File: src/rtl/id_ex_if.sv
// Bundle of the ID-side inputs and EX-side outputs of the ID/EX pipeline register.
// The hazard unit and decoder drive the master side; the stage register is the slave.
interface id_ex_if #(
    parameter int N          = 32,
    parameter int REG_ADDR_W = 5
);
    logic                  stall;
    logic                  flush;
    logic                  id_valid;
    logic [N-1:0]          id_pc;
    logic [N-1:0]          id_rs1_data;
    logic [N-1:0]          id_rs2_data;
    logic [N-1:0]          id_imm;
    logic [REG_ADDR_W-1:0] id_rs1;
    logic [REG_ADDR_W-1:0] id_rs2;
    logic [REG_ADDR_W-1:0] id_rd;
    logic [1:0]            id_alu_op;
    logic [2:0]            id_funct3;
    logic                  id_funct7_5;
    logic                  id_alu_src;
    logic                  id_reg_write;
    logic                  id_mem_read;
    logic                  id_mem_write;
    logic                  id_mem_to_reg;
    logic                  id_branch;

    logic                  ex_valid;
    logic [N-1:0]          ex_pc;
    logic [N-1:0]          ex_rs1_data;
    logic [N-1:0]          ex_rs2_data;
    logic [N-1:0]          ex_imm;
    logic [REG_ADDR_W-1:0] ex_rs1;
    logic [REG_ADDR_W-1:0] ex_rs2;
    logic [REG_ADDR_W-1:0] ex_rd;
    logic [3:0]            ex_alu_sel;
    logic                  ex_alu_illegal;
    logic                  ex_alu_src;
    logic                  ex_reg_write;
    logic                  ex_mem_read;
    logic                  ex_mem_write;
    logic                  ex_mem_to_reg;
    logic                  ex_branch;

    modport master (
        output stall, flush, id_valid, id_pc, id_rs1_data, id_rs2_data, id_imm,
               id_rs1, id_rs2, id_rd, id_alu_op, id_funct3, id_funct7_5,
               id_alu_src, id_reg_write, id_mem_read, id_mem_write,
               id_mem_to_reg, id_branch,
        input  ex_valid, ex_pc, ex_rs1_data, ex_rs2_data, ex_imm,
               ex_rs1, ex_rs2, ex_rd, ex_alu_sel, ex_alu_illegal,
               ex_alu_src, ex_reg_write, ex_mem_read, ex_mem_write,
               ex_mem_to_reg, ex_branch
    );

    modport slave (
        input  stall, flush, id_valid, id_pc, id_rs1_data, id_rs2_data, id_imm,
               id_rs1, id_rs2, id_rd, id_alu_op, id_funct3, id_funct7_5,
               id_alu_src, id_reg_write, id_mem_read, id_mem_write,
               id_mem_to_reg, id_branch,
        output ex_valid, ex_pc, ex_rs1_data, ex_rs2_data, ex_imm,
               ex_rs1, ex_rs2, ex_rd, ex_alu_sel, ex_alu_illegal,
               ex_alu_src, ex_reg_write, ex_mem_read, ex_mem_write,
               ex_mem_to_reg, ex_branch
    );
endinterface

File: src/rtl/id_ex_stage_reg.sv
// ID/EX pipeline register of the RV32I core: captures operands and controls,
// decodes the ALU select, and supports stall (hold) and flush (bubble).
module id_ex_stage_reg #(
    parameter int N          = 32,
    parameter int REG_ADDR_W = 5
) (
    input  logic  clk,
    input  logic  rst,
    id_ex_if.slave bus
);
    typedef enum logic [3:0] {
        ALU_AND = 4'b0000,
        ALU_OR  = 4'b0001,
        ALU_ADD = 4'b0010,
        ALU_SUB = 4'b0110,
        ALU_ILL = 4'b1111
    } alu_sel_e;

    typedef struct packed {
        logic                  valid;
        logic [N-1:0]          pc;
        logic [N-1:0]          rs1_data;
        logic [N-1:0]          rs2_data;
        logic [N-1:0]          imm;
        logic [REG_ADDR_W-1:0] rs1;
        logic [REG_ADDR_W-1:0] rs2;
        logic [REG_ADDR_W-1:0] rd;
        logic [3:0]            alu_sel;
        logic                  alu_illegal;
        logic                  alu_src;
        logic                  reg_write;
        logic                  mem_read;
        logic                  mem_write;
        logic                  mem_to_reg;
        logic                  branch;
    } ex_bundle_t;

    alu_sel_e   alu_sel_dec;
    logic       alu_ill_dec;
    ex_bundle_t stage_reg;
    ex_bundle_t stage_next;

    always_comb begin
        alu_sel_dec = ALU_ADD;
        case (bus.id_alu_op)
            2'b00: alu_sel_dec = ALU_ADD;
            2'b01: alu_sel_dec = ALU_SUB;
            2'b10: begin
                case (bus.id_funct3)
                    3'b000:  alu_sel_dec = bus.id_funct7_5 ? ALU_SUB : ALU_ADD;
                    3'b111:  alu_sel_dec = ALU_AND;
                    3'b110:  alu_sel_dec = ALU_OR;
                    default: alu_sel_dec = ALU_ILL;
                endcase
            end
            default: begin
                // I-type: bit 30 is part of the immediate, so it never selects SUB
                case (bus.id_funct3)
                    3'b000:  alu_sel_dec = ALU_ADD;
                    3'b111:  alu_sel_dec = ALU_AND;
                    3'b110:  alu_sel_dec = ALU_OR;
                    default: alu_sel_dec = ALU_ILL;
                endcase
            end
        endcase
        alu_ill_dec = (alu_sel_dec == ALU_ILL);
    end

    always_comb begin
        stage_next = stage_reg;
        if (bus.flush) begin
            stage_next = '0;
        end else if (!bus.stall) begin
            if (!bus.id_valid) begin
                stage_next = '0;
            end else begin
                stage_next.valid       = 1'b1;
                stage_next.pc          = bus.id_pc;
                stage_next.rs1_data    = bus.id_rs1_data;
                stage_next.rs2_data    = bus.id_rs2_data;
                stage_next.imm         = bus.id_imm;
                stage_next.rs1         = bus.id_rs1;
                stage_next.rs2         = bus.id_rs2;
                stage_next.rd          = bus.id_rd;
                stage_next.alu_sel     = alu_sel_dec;
                stage_next.alu_illegal = alu_ill_dec;
                stage_next.alu_src     = bus.id_alu_src;
                // Illegal ops stay valid for the trap logic but must not touch state
                stage_next.reg_write   = bus.id_reg_write & ~alu_ill_dec;
                stage_next.mem_read    = bus.id_mem_read  & ~alu_ill_dec;
                stage_next.mem_write   = bus.id_mem_write & ~alu_ill_dec;
                stage_next.mem_to_reg  = bus.id_mem_to_reg;
                stage_next.branch      = bus.id_branch;
            end
        end
    end

    always_ff @(posedge clk or posedge rst) begin
        if (rst) begin
            stage_reg <= '0;
        end else begin
            stage_reg <= stage_next;
        end
    end

    assign bus.ex_valid       = stage_reg.valid;
    assign bus.ex_pc          = stage_reg.pc;
    assign bus.ex_rs1_data    = stage_reg.rs1_data;
    assign bus.ex_rs2_data    = stage_reg.rs2_data;
    assign bus.ex_imm         = stage_reg.imm;
    assign bus.ex_rs1         = stage_reg.rs1;
    assign bus.ex_rs2         = stage_reg.rs2;
    assign bus.ex_rd          = stage_reg.rd;
    assign bus.ex_alu_sel     = stage_reg.alu_sel;
    assign bus.ex_alu_illegal = stage_reg.alu_illegal;
    assign bus.ex_alu_src     = stage_reg.alu_src;
    assign bus.ex_reg_write   = stage_reg.reg_write;
    assign bus.ex_mem_read    = stage_reg.mem_read;
    assign bus.ex_mem_write   = stage_reg.mem_write;
    assign bus.ex_mem_to_reg  = stage_reg.mem_to_reg;
    assign bus.ex_branch      = stage_reg.branch;
endmodule

File: src/flat_wrapper.sv
// flat-port wrapper written by rule: the top's interface ports become plain ports
module id_ex_stage_reg_flat 
#(
    parameter int N          = 32,
    parameter int REG_ADDR_W = 5
)
  (clk, rst, bus_stall, bus_flush, bus_id_valid, bus_id_pc, bus_id_rs1_data, bus_id_rs2_data, bus_id_imm, bus_id_rs1, bus_id_rs2, bus_id_rd, bus_id_alu_op, bus_id_funct3, bus_id_funct7_5, bus_id_alu_src, bus_id_reg_write, bus_id_mem_read, bus_id_mem_write, bus_id_mem_to_reg, bus_id_branch, bus_ex_valid, bus_ex_pc, bus_ex_rs1_data, bus_ex_rs2_data, bus_ex_imm, bus_ex_rs1, bus_ex_rs2, bus_ex_rd, bus_ex_alu_sel, bus_ex_alu_illegal, bus_ex_alu_src, bus_ex_reg_write, bus_ex_mem_read, bus_ex_mem_write, bus_ex_mem_to_reg, bus_ex_branch);
  id_ex_if #(.N(N), .REG_ADDR_W(REG_ADDR_W)) bus_i ();
  input  logic clk;
  input  logic rst;
  input wire logic [$bits(bus_i.stall)-1:0] bus_stall;
  input wire logic [$bits(bus_i.flush)-1:0] bus_flush;
  input wire logic [$bits(bus_i.id_valid)-1:0] bus_id_valid;
  input wire logic [$bits(bus_i.id_pc)-1:0] bus_id_pc;
  input wire logic [$bits(bus_i.id_rs1_data)-1:0] bus_id_rs1_data;
  input wire logic [$bits(bus_i.id_rs2_data)-1:0] bus_id_rs2_data;
  input wire logic [$bits(bus_i.id_imm)-1:0] bus_id_imm;
  input wire logic [$bits(bus_i.id_rs1)-1:0] bus_id_rs1;
  input wire logic [$bits(bus_i.id_rs2)-1:0] bus_id_rs2;
  input wire logic [$bits(bus_i.id_rd)-1:0] bus_id_rd;
  input wire logic [$bits(bus_i.id_alu_op)-1:0] bus_id_alu_op;
  input wire logic [$bits(bus_i.id_funct3)-1:0] bus_id_funct3;
  input wire logic [$bits(bus_i.id_funct7_5)-1:0] bus_id_funct7_5;
  input wire logic [$bits(bus_i.id_alu_src)-1:0] bus_id_alu_src;
  input wire logic [$bits(bus_i.id_reg_write)-1:0] bus_id_reg_write;
  input wire logic [$bits(bus_i.id_mem_read)-1:0] bus_id_mem_read;
  input wire logic [$bits(bus_i.id_mem_write)-1:0] bus_id_mem_write;
  input wire logic [$bits(bus_i.id_mem_to_reg)-1:0] bus_id_mem_to_reg;
  input wire logic [$bits(bus_i.id_branch)-1:0] bus_id_branch;
  output wire logic [$bits(bus_i.ex_valid)-1:0] bus_ex_valid;
  output wire logic [$bits(bus_i.ex_pc)-1:0] bus_ex_pc;
  output wire logic [$bits(bus_i.ex_rs1_data)-1:0] bus_ex_rs1_data;
  output wire logic [$bits(bus_i.ex_rs2_data)-1:0] bus_ex_rs2_data;
  output wire logic [$bits(bus_i.ex_imm)-1:0] bus_ex_imm;
  output wire logic [$bits(bus_i.ex_rs1)-1:0] bus_ex_rs1;
  output wire logic [$bits(bus_i.ex_rs2)-1:0] bus_ex_rs2;
  output wire logic [$bits(bus_i.ex_rd)-1:0] bus_ex_rd;
  output wire logic [$bits(bus_i.ex_alu_sel)-1:0] bus_ex_alu_sel;
  output wire logic [$bits(bus_i.ex_alu_illegal)-1:0] bus_ex_alu_illegal;
  output wire logic [$bits(bus_i.ex_alu_src)-1:0] bus_ex_alu_src;
  output wire logic [$bits(bus_i.ex_reg_write)-1:0] bus_ex_reg_write;
  output wire logic [$bits(bus_i.ex_mem_read)-1:0] bus_ex_mem_read;
  output wire logic [$bits(bus_i.ex_mem_write)-1:0] bus_ex_mem_write;
  output wire logic [$bits(bus_i.ex_mem_to_reg)-1:0] bus_ex_mem_to_reg;
  output wire logic [$bits(bus_i.ex_branch)-1:0] bus_ex_branch;
  assign bus_i.stall = bus_stall;
  assign bus_i.flush = bus_flush;
  assign bus_i.id_valid = bus_id_valid;
  assign bus_i.id_pc = bus_id_pc;
  assign bus_i.id_rs1_data = bus_id_rs1_data;
  assign bus_i.id_rs2_data = bus_id_rs2_data;
  assign bus_i.id_imm = bus_id_imm;
  assign bus_i.id_rs1 = bus_id_rs1;
  assign bus_i.id_rs2 = bus_id_rs2;
  assign bus_i.id_rd = bus_id_rd;
  assign bus_i.id_alu_op = bus_id_alu_op;
  assign bus_i.id_funct3 = bus_id_funct3;
  assign bus_i.id_funct7_5 = bus_id_funct7_5;
  assign bus_i.id_alu_src = bus_id_alu_src;
  assign bus_i.id_reg_write = bus_id_reg_write;
  assign bus_i.id_mem_read = bus_id_mem_read;
  assign bus_i.id_mem_write = bus_id_mem_write;
  assign bus_i.id_mem_to_reg = bus_id_mem_to_reg;
  assign bus_i.id_branch = bus_id_branch;
  assign bus_ex_valid = bus_i.ex_valid;
  assign bus_ex_pc = bus_i.ex_pc;
  assign bus_ex_rs1_data = bus_i.ex_rs1_data;
  assign bus_ex_rs2_data = bus_i.ex_rs2_data;
  assign bus_ex_imm = bus_i.ex_imm;
  assign bus_ex_rs1 = bus_i.ex_rs1;
  assign bus_ex_rs2 = bus_i.ex_rs2;
  assign bus_ex_rd = bus_i.ex_rd;
  assign bus_ex_alu_sel = bus_i.ex_alu_sel;
  assign bus_ex_alu_illegal = bus_i.ex_alu_illegal;
  assign bus_ex_alu_src = bus_i.ex_alu_src;
  assign bus_ex_reg_write = bus_i.ex_reg_write;
  assign bus_ex_mem_read = bus_i.ex_mem_read;
  assign bus_ex_mem_write = bus_i.ex_mem_write;
  assign bus_ex_mem_to_reg = bus_i.ex_mem_to_reg;
  assign bus_ex_branch = bus_i.ex_branch;
  id_ex_stage_reg #(.N(N), .REG_ADDR_W(REG_ADDR_W)) u_core (.clk(clk), .rst(rst), .bus(bus_i));
endmodule
File: config.mk
export PLATFORM = asap7
export DESIGN_NAME = id_ex_stage_reg_flat
export DESIGN_NICKNAME = d
export VERILOG_FILES = /design/src/rtl/id_ex_if.sv /design/src/rtl/id_ex_stage_reg.sv /design/src/flat_wrapper.sv
export SDC_FILE = /design/constraint.sdc
export NUM_CORES = 1
export LEC_CHECK = 0
export ABC_AREA = 1
export BUFFER_PORTS_ARGS = -buffer_cell BUFx3_ASAP7_75t_R
export CORE_UTILIZATION = 49
export CORNER = TC
export DETAILED_ROUTE_END_ITERATION = 6
export MAX_ROUTING_LAYER = M5
export PLACE_DENSITY = 0.81
export SLEW_MARGIN = 10
export SYNTH_ARGS = -nofsm -noshare
export SYNTH_HDL_FRONTEND = slang
export SYNTH_SLANG_ARGS = --single-unit
File: constraint.sdc
# times in ps, capacitances in fF
create_clock -name clk -period 687 [get_ports clk]
set_input_delay 137.4 -clock clk [delete_from_list [all_inputs] [get_ports clk]]
set_output_delay 137.4 -clock clk [all_outputs]
set_load 1 [all_outputs]
# Yosys cells after proc, flatten, opt, wreduce, memory -nomap -nowiden
# Cells that the tools add are included.
# word_totals
output_inout_bits	155
inputBits	160
word_cells	35
register_bits	155
# classes
bitwise_logic	4
eq_ne	6
mux	7
n_reduce_logical	2
# ops
cell	count
155-bit 2-to-1 mux	3
4-bit one-hot mux with 3 select lines	3
3-bit equality test (second input constant)	2
4-bit equality test (second input constant)	1
1-bit bitwise AND	3
3-bit zero test	1
3-bit 2-to-1 mux	1
2-bit by 1-bit equality test with 1-bit output (second input constant)	1
2-bit equality test (second input constant)	1
2-bit zero test	1
2-bit by 1-bit != test with 1-bit output (second input constant)	1
1-bit NOT	1

# Depth between registers and ports, before layout
# Gate-level depths: netlist of run 1.
# depth
ltp_word	9
depth_mapped	5

# Worst setup path before layout of run 1
# Ideal clock, no wire load.
# synth_timing
path_kind	input-to-reg
from	in bus_stall
to	reg u_core.stage_reg, in the netlist u_core.bus.ex_alu_src
setup_slack_ps	434.6
cell_stages	5
path_buffers	2
setup_time_ps	21.5
arrival_ps	230.8
path_cell_list	INVx2 NOR2x2 BUFx6f BUFx6f AO32x1
# synth_between
elab_chain_len	1
# synth_rtl
element	line_no	rtl
start, declared	flat_wrapper.sv:11	input wire logic [$bits(bus_i.stall)-1:0] bus_stall;
2-bit by 1-bit != test with 1-bit output (no source line)	-	
end signal, assigned	id_ex_stage_reg.sv:102	stage_reg <= stage_next;
end, declared	id_ex_stage_reg.sv:40	ex_bundle_t stage_reg;
# Every way passes these cells.
# A chain may end at the register's enable or synchronous reset.

# Worst setup path after layout of run 1
# layout_timing
from	in bus_stall
to	reg u_core.stage_reg, in the netlist u_core.bus.ex_alu_illegal
# The elaborated chain is that of the path after synthesis.

==> flow_summary.json, run 1 <==
{
  "clock_latency_ps": 85,
  "synth_top_area_share_pct": 64.92,
  "place_area_um2": 123.3,
  "io_buffers": 314,
  "r2r_setup_slack_ps": 557,
  "grt_pass1_wl_um": 3537,
  "hold_buffers": 0,
  "final_core_util_pct": 71.83,
  "worstPathCellList": "BUFx3 -> INVx2 -> NOR2x2 -> BUFx6f -> AND2x2 -> AO21x1",
  "final_layout_size_suffix_gt1_share_pct": 35.81,
  "synth.largest_area_cell": "DFFASRHQNx1",
  "status": "complete, no violations",
  "rows": 49,
  "layout.nets": 1142,
  "rsz0062_at_grt": "no",
  "cts_tree": "built",
  "end_kind": "register",
  "r2r_end": "u_core.bus.ex_alu_illegal$_DFFE_PP0P_",
  "hold_ws_ps": 66.88,
  "fin_skew_ps": 0,
  "drt_iter0_drc": 370,
  "clock-root-buffer": "BUFx4",
  "min-delay-path-class": "reg2reg",
  "crit_path_max_fanout": 81,
  "grt_pass1_vias": 6755,
  "routed.top_layer": "M5",
  "n_fill_cell": 887,
  "grt_usage_pct": 14.86,
  "syn-cell-area_um2": 89.93,
  "start_util_pct": 50.35,
  "ys_seq_elements": 154,
  "ys_types": 16,
  "avgViaCountPerCell": 6.791,
  "cts.sink_count": 154,
  "clock_path_buffers": 2,
  "crit_slowest_cell": "NOR2x2",
  "grt_max_degree": 86,
  "wl_m3_um": 1077,
  "num_antenna_cells": 0,
  "final_common_cell": "BUFx3",
  "fp.coreArea_um2": 178.6,
  "synth-seq-area-share_pct": 64.92,
  "final_cell_mix": "BUFx3, INVx1, DFFASRHQNx1, TIEHIx1, AO32x1",
  "post-route-drc-count": 0,
  "yosysWarnings": 1,
  "detail-route-antenna-nets": 0,
  "slew_headroom_pct": 21.73,
  "crit_path_start_kind": "primary input",
  "timing.final.ws_setup_ps": 326.0,
  "setup_violations": 0,
  "clk_pin_slew_ps": 18,
  "post-place-cells": 1061,
  "tightest_slew_ps": 250.5,
  "r2r-start": "u_core.bus.ex_alu_illegal$_DFFE_PP0P_",
  "dieArea_um2": 241.7,
  "fmax_mhz": 2770,
  "postCtsSetupBuffers": 0,
  "drv_cap": 0,
  "slowest_delay_ps": 80,
  "stdcell_area_um2": 128.3,
  "h-tree-depth": 4,
  "critPathRequiredTime_ps": 747,
  "vias": 7416,
  "fin_total_pwr_mw": 0.4899,
  "die_h_um": 15.55,
  "postCtsResizedCells": 0,
  "place_congestion": 0.6014,
  "tns_ps": 0,
  "cts_buffers": 17,
  "routedWlPerCell_um": 2.117,
  "syn_to_final_growth_pct": 42.66,
  "hpwl_um": 1643,
  "synthTopCellsByArea": "DFFASRHQNx1, AO32x1, INVx1",
  "place_ws_ps": 276.0,
  "vdd_drop_max_uv": 1647,
  "power_density_nw_per_um2": 3819,
  "crit_path_start": "bus_stall",
  "wl_m2_um": 690,
  "path_class": "in2reg",
  "final-hold-violation-count": 0,
  "arrival_ps": 421,
  "pin_count": 315,
  "postSynthCellCount": 541,
  "dieWidth_um": 15.55,
  "p_leak_nw": 96.25,
  "crit_path_end": "u_core.bus.ex_alu_illegal$_DFFE_PP0P_",
  "wl_m4_um": 327,
  "routed_wl_um": 2312,
  "syn_area_per_cell_um2": 0.1662,
  "grt_overflow": 0,
  "period_share_pct": 52.54,
  "maxSlewViolCount": 0,
  "rr_worst_depth": 3,
  "period_minus_slack_ps": 361.0,
  "instances_no_fill": 1092,
  "dr.pass1.iters": 4
}
-- critical path, delay by kind of cell --
family	cells	cell delay [ps]
AO/OA/AOI/OAI	1	16
buffers and inverters	3	89
AND/OR/NAND/NOR	2	118
-- routing by layer --
metal  vias to the layer above  track usage [%]
M6                           0                -
M5                           0            6.584
M4                         211            5.318
M2                        3870            23.93
M3                         732            21.08
M7                           -                -
M1                        2603                -
-- power by group --
group / switching [mW] / internal, mW / leakage [nW]
clock: 0.103 / 0.132 / 7.13
sequential: 0.00288 / 0.173 / 22.7
combinational: 0.0406 / 0.0387 / 66.4
-- cell families after synthesis --
kind of cell           synth area share, %
AOI/OAI and AO/OA                    20.15
buffers and inverters                12.45
DFF                                  64.92
other                              0.04864
and+or+nand+nor                      2.432
-- how the worst min path moves through the flow --
stage / endpoint / cells after the start / slack, ps / start
2_1_floorplan: u_core.bus.ex_alu_src$_DFFE_PP0P_ / 2 / 70 / u_core.bus.ex_alu_src$_DFFE_PP0P_
6_report: u_core.bus.ex_imm[4]$_DFFE_PP0P_ / 2 / 67 / u_core.bus.ex_imm[4]$_DFFE_PP0P_
4_1_cts: u_core.bus.ex_rs1_data[12]$_DFFE_PP0P_ / 2 / 67 / u_core.bus.ex_rs1_data[12]$_DFFE_PP0P_
3_5_place_dp: u_core.bus.ex_rs1_data[12]$_DFFE_PP0P_ / 2 / 68 / u_core.bus.ex_rs1_data[12]$_DFFE_PP0P_
3_3_place_gp: u_core.bus.ex_imm[5]$_DFFE_PP0P_ / 2 / 67 / u_core.bus.ex_imm[5]$_DFFE_PP0P_
5_1_grt: u_core.bus.ex_imm[14]$_DFFE_PP0P_ / 2 / 64 / bus_id_imm[14]
-- cell type report --
class	instances	area (um2)	area share, %
sequential	154	58.38	45.51
tap	98	2.858	2.228
tie	154	6.736	5.251
inverter	159	7.013	5.467
multi-input combinational	178	20.31	15.83
clock buffer	23	4.272	3.330
timing repair buffer	318	27.99	21.82
clock inverter	8	0.7290	0.5682
-- Yosys cell counts --
master,n
INVx1,158
DFFASRHQNx1,154
AO32x1,146
BUFx2,32
NAND2x1,12
BUFx3,10
BUFx6f,7
OAI21x1,6
AND2x2,3
AO21x1,3
NOR2x1,3
NOR2x2,2
NOR3x1,2
AO22x1,1
INVx2,1
TIEHIx1,1
Power figures use the tool's default switching activity.
==> inputs of run 2 (changes only) <==
==> constraint.sdc (replaced) <==
# times in ps, capacitances in fF
create_clock -name clk -period 375 [get_ports clk]
set_input_delay 75 -clock clk [delete_from_list [all_inputs] [get_ports clk]]
set_output_delay 75 -clock clk [all_outputs]
set_load 1 [all_outputs]
==> flow_summary.json, run 2 (synthesis gave the netlist of run 1 again) <==
{
  "place_ws_ps": 119.9,
  "final_layout_size_suffix_gt1_share_pct": 36.14,
  "final_common_cell": "BUFx3",
  "use_m4_pct": 4.688,
  "crit_path_start_kind": "register",
  "clk_pin_slew_ps": 18,
  "path_buf_inv": 2,
  "instances_no_fill": 1097,
  "grt_pass1_vias": 6882,
  "grt_overflow": 0,
  "detail-route-antenna-nets": 0,
  "m2_usage_pct": 24.72,
  "io_buffers": 314,
  "postCtsResizedCells": 0,
  "grt_max_degree": 155,
  "p_leak_nw": 96.87,
  "power.share.combinational_pct": 16.7,
  "routedWlPerCell_um": 2.114,
  "dieWidth_um": 15.55,
  "cts.sink_count": 154,
  "rows": 49,
  "internal-power_mw": 0.6057,
  "avgViaCountPerCell": 6.710,
  "postCtsSetupBuffers": 0,
  "post-route-drc-count": 0,
  "path_class": "reg2out",
  "fp.coreArea_um2": 178.6,
  "timing.final.ws_setup_ps": 115.2,
  "arrival_ps": 185,
  "clock-root-buffer": "BUFx4",
  "p_switching_mw": 0.2786,
  "final_cell_mix": "BUFx3, INVx1, DFFASRHQNx1, TIEHIx1, AO32x1",
  "dieArea_um2": 241.7,
  "num_antenna_cells": 0,
  "crit_slowest_cell": "DFFASRHQNx1",
  "min-delay-path-class": "in2reg",
  "maxSlewViolCount": 0,
  "wl_m3_um": 1071,
  "vias": 7361,
  "start_util_pct": 50.35,
  "use_m3_pct": 21.12,
  "die_h_um": 15.55,
  "fmax_mhz": 3849,
  "grt_pass1_wl_um": 3579,
  "dr.pass1.iters": 4,
  "hold_ws_ps": 11.32,
  "slowest_delay_ps": 56,
  "fin_total_pwr_mw": 0.8844,
  "period_minus_slack_ps": 259.8,
  "wl_m2_um": 718,
  "worstPathCellList": "INVx1 -> BUFx3",
  "tns_ps": 0,
  "syn_to_final_growth_pct": 43.18,
  "fin_skew_ps": 0,
  "hpwl_um": 1649,
  "rsz0062_at_grt": "no",
  "slew_headroom_pct": 37.78,
  "pwr-share-seq_pct": 36.3,
  "cts_tree": "built",
  "place_area_um2": 123.9,
  "post-place-cells": 1065,
  "place_congestion": 0.6248,
  "status": "complete, no violations",
  "layout.nets": 1146,
  "grt.busiest_layer": "M2",
  "routed_wl_um": 2319,
  "tightest_slew_ps": 199.1,
  "wl_m4_um": 291,
  "stdcell_area_um2": 128.8,
  "hold_buffers": 0,
  "pin_count": 315,
  "vdd_drop_max_uv": 3332,
  "clock_path_buffers": 2,
  "grt_usage_pct": 14.99,
  "crit_path_max_fanout": 3,
  "drt_iter0_drc": 339,
  "cts_buffers": 17,
  "drv_cap": 0,
  "clock_latency_ps": 82,
  "final-hold-violation-count": 0,
  "crit_family": "flip-flops",
  "period_share_pct": 69.29,
  "p_sw_share_pct": 31.50,
  "critPathRequiredTime_ps": 300,
  "setup_violations": 0,
  "power_density_nw_per_um2": 6869,
  "p_clk_share_pct": 47.0,
  "end_kind": "output port",
  "final_core_util_pct": 72.09,
  "h-tree-depth": 4
}
[run 2: cell type report]
type,instances,area (um2)
Inverter,159,7.013
Fill cell,907,49.85
Timing Repair Buffer,322,28.64
Sequential cell,154,58.38
Clock inverter,12,1.137
Clock buffer,20,3.689
Tap cell,98,2.858
Multi-Input combinational cell,178,20.31
Tie cell,154,6.736
[run 2: worst paths after layout]
| path | from | to | slack, ps | depth (start not counted) |
|---|---|---|---|---|
| max | u_core.bus.ex_alu_illegal$_DFFE_PP0P_ | bus_ex_alu_illegal | 115 | 2 |
| min | bus_id_pc[11] | u_core.bus.ex_pc[11]$_DFFE_PP0P_ | 11 | 2 |
| max reg2reg | u_core.bus.ex_alu_illegal$_DFFE_PP0P_ | u_core.bus.ex_alu_illegal$_DFFE_PP0P_ | 241 | 3 |
| min reg2reg | u_core.bus.ex_rs2_data[1]$_DFFE_PP0P_ | u_core.bus.ex_rs2_data[1]$_DFFE_PP0P_ | 67 | 2 |
| max in group asynchronous | rst | u_core.bus.ex_pc[20]$_DFFE_PP0P_ | 232 | 3 |
| min in group asynchronous | rst | u_core.bus.ex_rs1_data[7]$_DFFE_PP0P_ | 14 | 2 |
[run 2: power groups by stage]
stage	Sequential [mW]	Combinational (mW)	Clock, mW
4_1_cts	0.322	0.147	0.419
3_5_place_dp	0.329	0.146	0
3_3_place_gp	0.328	0.146	0
5_1_grt	0.322	0.155	0.435
6_report	0.321	0.147	0.416
2_1_floorplan	0.328	0.0749	0
[run 2: per-layer routing]
metal	vias to the layer above	share of wire, %
M1	2612	-
M2	3829	31
M3	693	46
M4	227	13
M5	0	10
M6	0	0
M7	-	0
==> inputs of run 3 (changes only) <==
--- a/config.mk
+++ b/config.mk
@@ -7,11 +7,11 @@
 export LEC_CHECK = 0
 export ABC_AREA = 1
 export BUFFER_PORTS_ARGS = -buffer_cell BUFx3_ASAP7_75t_R
-export CORE_UTILIZATION = 49
+export CORE_UTILIZATION = 44
 export CORNER = TC
 export DETAILED_ROUTE_END_ITERATION = 6
 export MAX_ROUTING_LAYER = M5
-export PLACE_DENSITY = 0.81
+export PLACE_DENSITY = 0.77
 export SLEW_MARGIN = 10
 export SYNTH_ARGS = -nofsm -noshare
 export SYNTH_HDL_FRONTEND = slang
==> constraint.sdc (replaced) <==
# times in ps, capacitances in fF
create_clock -name clk -period 220 [get_ports clk]
set_input_delay 44 -clock clk [delete_from_list [all_inputs] [get_ports clk]]
set_output_delay 44 -clock clk [all_outputs]
set_load 1 [all_outputs]
==> flow_summary.json, run 3 (synthesis gave the netlist of run 1 again) <==
{
  "status": "finished, violations left",
  "violations": "setup timing",
  "final_common_cell": "BUFx3",
  "timing.final.ws_setup_ps": -13.84,
  "dr.pass1.iters": 4,
  "layout.nets": 1475,
  "detail-route-antenna-nets": 0,
  "cts_buffers": 17,
  "rsz0062_at_grt": "yes",
  "slowest_delay_ps": 62,
  "post-route-drc-count": 0,
  "crit_path_start_kind": "register",
  "fin_skew_ps": 0,
  "hold_ws_ps": 7.478,
  "grt_overflow": 0,
  "vias": 9222,
  "power.share.combinational_pct": 22.4,
  "die_h_um": 16.30,
  "routedWlPerCell_um": 2.076,
  "instances_no_fill": 1429,
  "h-tree-depth": 4,
  "post-place-cells": 1079,
  "slew_headroom_pct": 58.35,
  "final_cell_mix": "BUFx3, BUFx2, INVx1",
  "drv_cap": 0,
  "final_layout_size_suffix_gt1_share_pct": 51.92,
  "arrival_ps": 190,
  "path_class": "reg2out",
  "wl_m2_um": 778,
  "period_minus_slack_ps": 233.8,
  "stdcell_area_um2": 153.4,
  "pwr-share-seq_pct": 33.9,
  "crit_slowest_cell": "DFFASRHQNx1",
  "drt_iter0_drc": 291,
  "worstPathCellList": "INVx1 -> BUFx3",
  "vdd_drop_max_uv": 4441,
  "io_buffers": 314,
  "final-hold-violation-count": 0,
  "p_leak_nw": 122.1,
  "dieWidth_um": 16.30,
  "num_antenna_cells": 0,
  "crit_path_max_fanout": 2,
  "start_util_pct": 44.93,
  "final_core_util_pct": 76.66,
  "period_share_pct": 106.3,
  "grt_pass1_wl_um": 4198,
  "routed_wl_um": 2967,
  "rows": 52,
  "fmax_mhz": 4276,
  "wl_m3_um": 1572,
  "wl_m4_um": 377,
  "n_fill_cell": 777,
  "end_kind": "output port",
  "cts.sink_count": 154,
  "grt_usage_pct": 16.19,
  "p_clk_share_pct": 43.7,
  "pin_count": 315,
  "critPathRequiredTime_ps": 176,
  "avgViaCountPerCell": 6.453,
  "min-delay-path-class": "in2reg",
  "p_switching_mw": 0.5024,
  "tightest_slew_ps": 133.3,
  "setup_violations": 109,
  "dieArea_um2": 265.6,
  "power_density_nw_per_um2": 10540,
  "grt_pass1_vias": 8372,
  "fp.coreArea_um2": 200.2,
  "clock_latency_ps": 83,
  "maxSlewViolCount": 0,
  "cts_tree": "built",
  "clk_pin_slew_ps": 16,
  "grt_max_degree": 83,
  "p_sw_share_pct": 31.05,
  "tns_ps": -346.5,
  "place_ws_ps": 23.06,
  "clock_path_buffers": 2,
  "place_area_um2": 125.2,
  "place_congestion": 0.6110,
  "fin_total_pwr_mw": 1.618,
  "hpwl_um": 1752,
  "internal-power_mw": 1.115,
  "syn_to_final_growth_pct": 70.62,
  "clock-root-buffer": "BUFx4"
}
==> run 3: changes by cell type in the layout (fill, tap and decap cells not counted), sizes merged <==
cell / delta
BUF: +328
INV: -2
==> run 3: final timing paths <==
path	startpoint	to	slack, ps	cells after the start
worst max register to register	u_core.bus.ex_reg_write$_DFFE_PP0P_	u_core.bus.ex_reg_write$_DFFE_PP0P_	74	5
max in group asynchronous	rst	u_core.bus.ex_rs1_data[27]$_DFFE_PP0P_	118	5
worst max-delay path	u_core.bus.ex_pc[21]$_DFFE_PP0P_	bus_ex_pc[21]	-14	2
worst min register to register	u_core.bus.ex_rs2[1]$_DFFE_PP0P_	u_core.bus.ex_rs2[1]$_DFFE_PP0P_	68	2
min in group asynchronous	rst	u_core.bus.ex_pc[9]$_DFFE_PP0P_	12	4
worst min-delay path	bus_flush	u_core.bus.ex_rs1_data[9]$_DFFE_PP0P_	7	3
==> run 3: layout make-up <==
cell class	instances	area, um2	area share (%)
Clock buffer	19	3.776	2.461
Tie cell	154	6.736	4.390
Tap cell	104	3.033	1.976
Inverter	159	7.028	4.580
Clock inverter	10	0.8456	0.5511
Timing Repair Buffer	651	53.33	34.76
Multi-Input combinational cell	178	20.31	13.24
Sequential cell	154	58.38	38.05
==> run 3: per-layer routing <==
layer,vias to the layer above,part of all wire (%),GRT usage [%]
M5,0,8.1,6.646
M1,3267,-,-
M3,974,53,26.36
M4,238,13,4.787
M6,0,0,-
M2,4743,26,23.25
M7,-,0,-
==> run 3: timing repair <==
action,CTS,global route
setup buffers,5,12
hold buffers,224,80
gates cloned,0,0
endpoints found under the hold margin,182,41
resized for setup,1,0
endpoints found under the setup margin,90,155
==> run 3: power groups by stage <==
stage / clock network [mW] / registers [mW] / logic, mW
after floorplan: 0 / 0.559 / 0.128
after global placement: 0 / 0.560 / 0.255
after detailed placement: 0 / 0.560 / 0.256
after CTS: 0.707 / 0.549 / 0.326
after global routing: 0.734 / 0.549 / 0.377
final: 0.707 / 0.549 / 0.362
==> run 3: worst max-delay path, delay by kind of cell, from the launching register on <==
family	cells	cell delay, ps
buffers and inverters	2	40
DFF	1	62
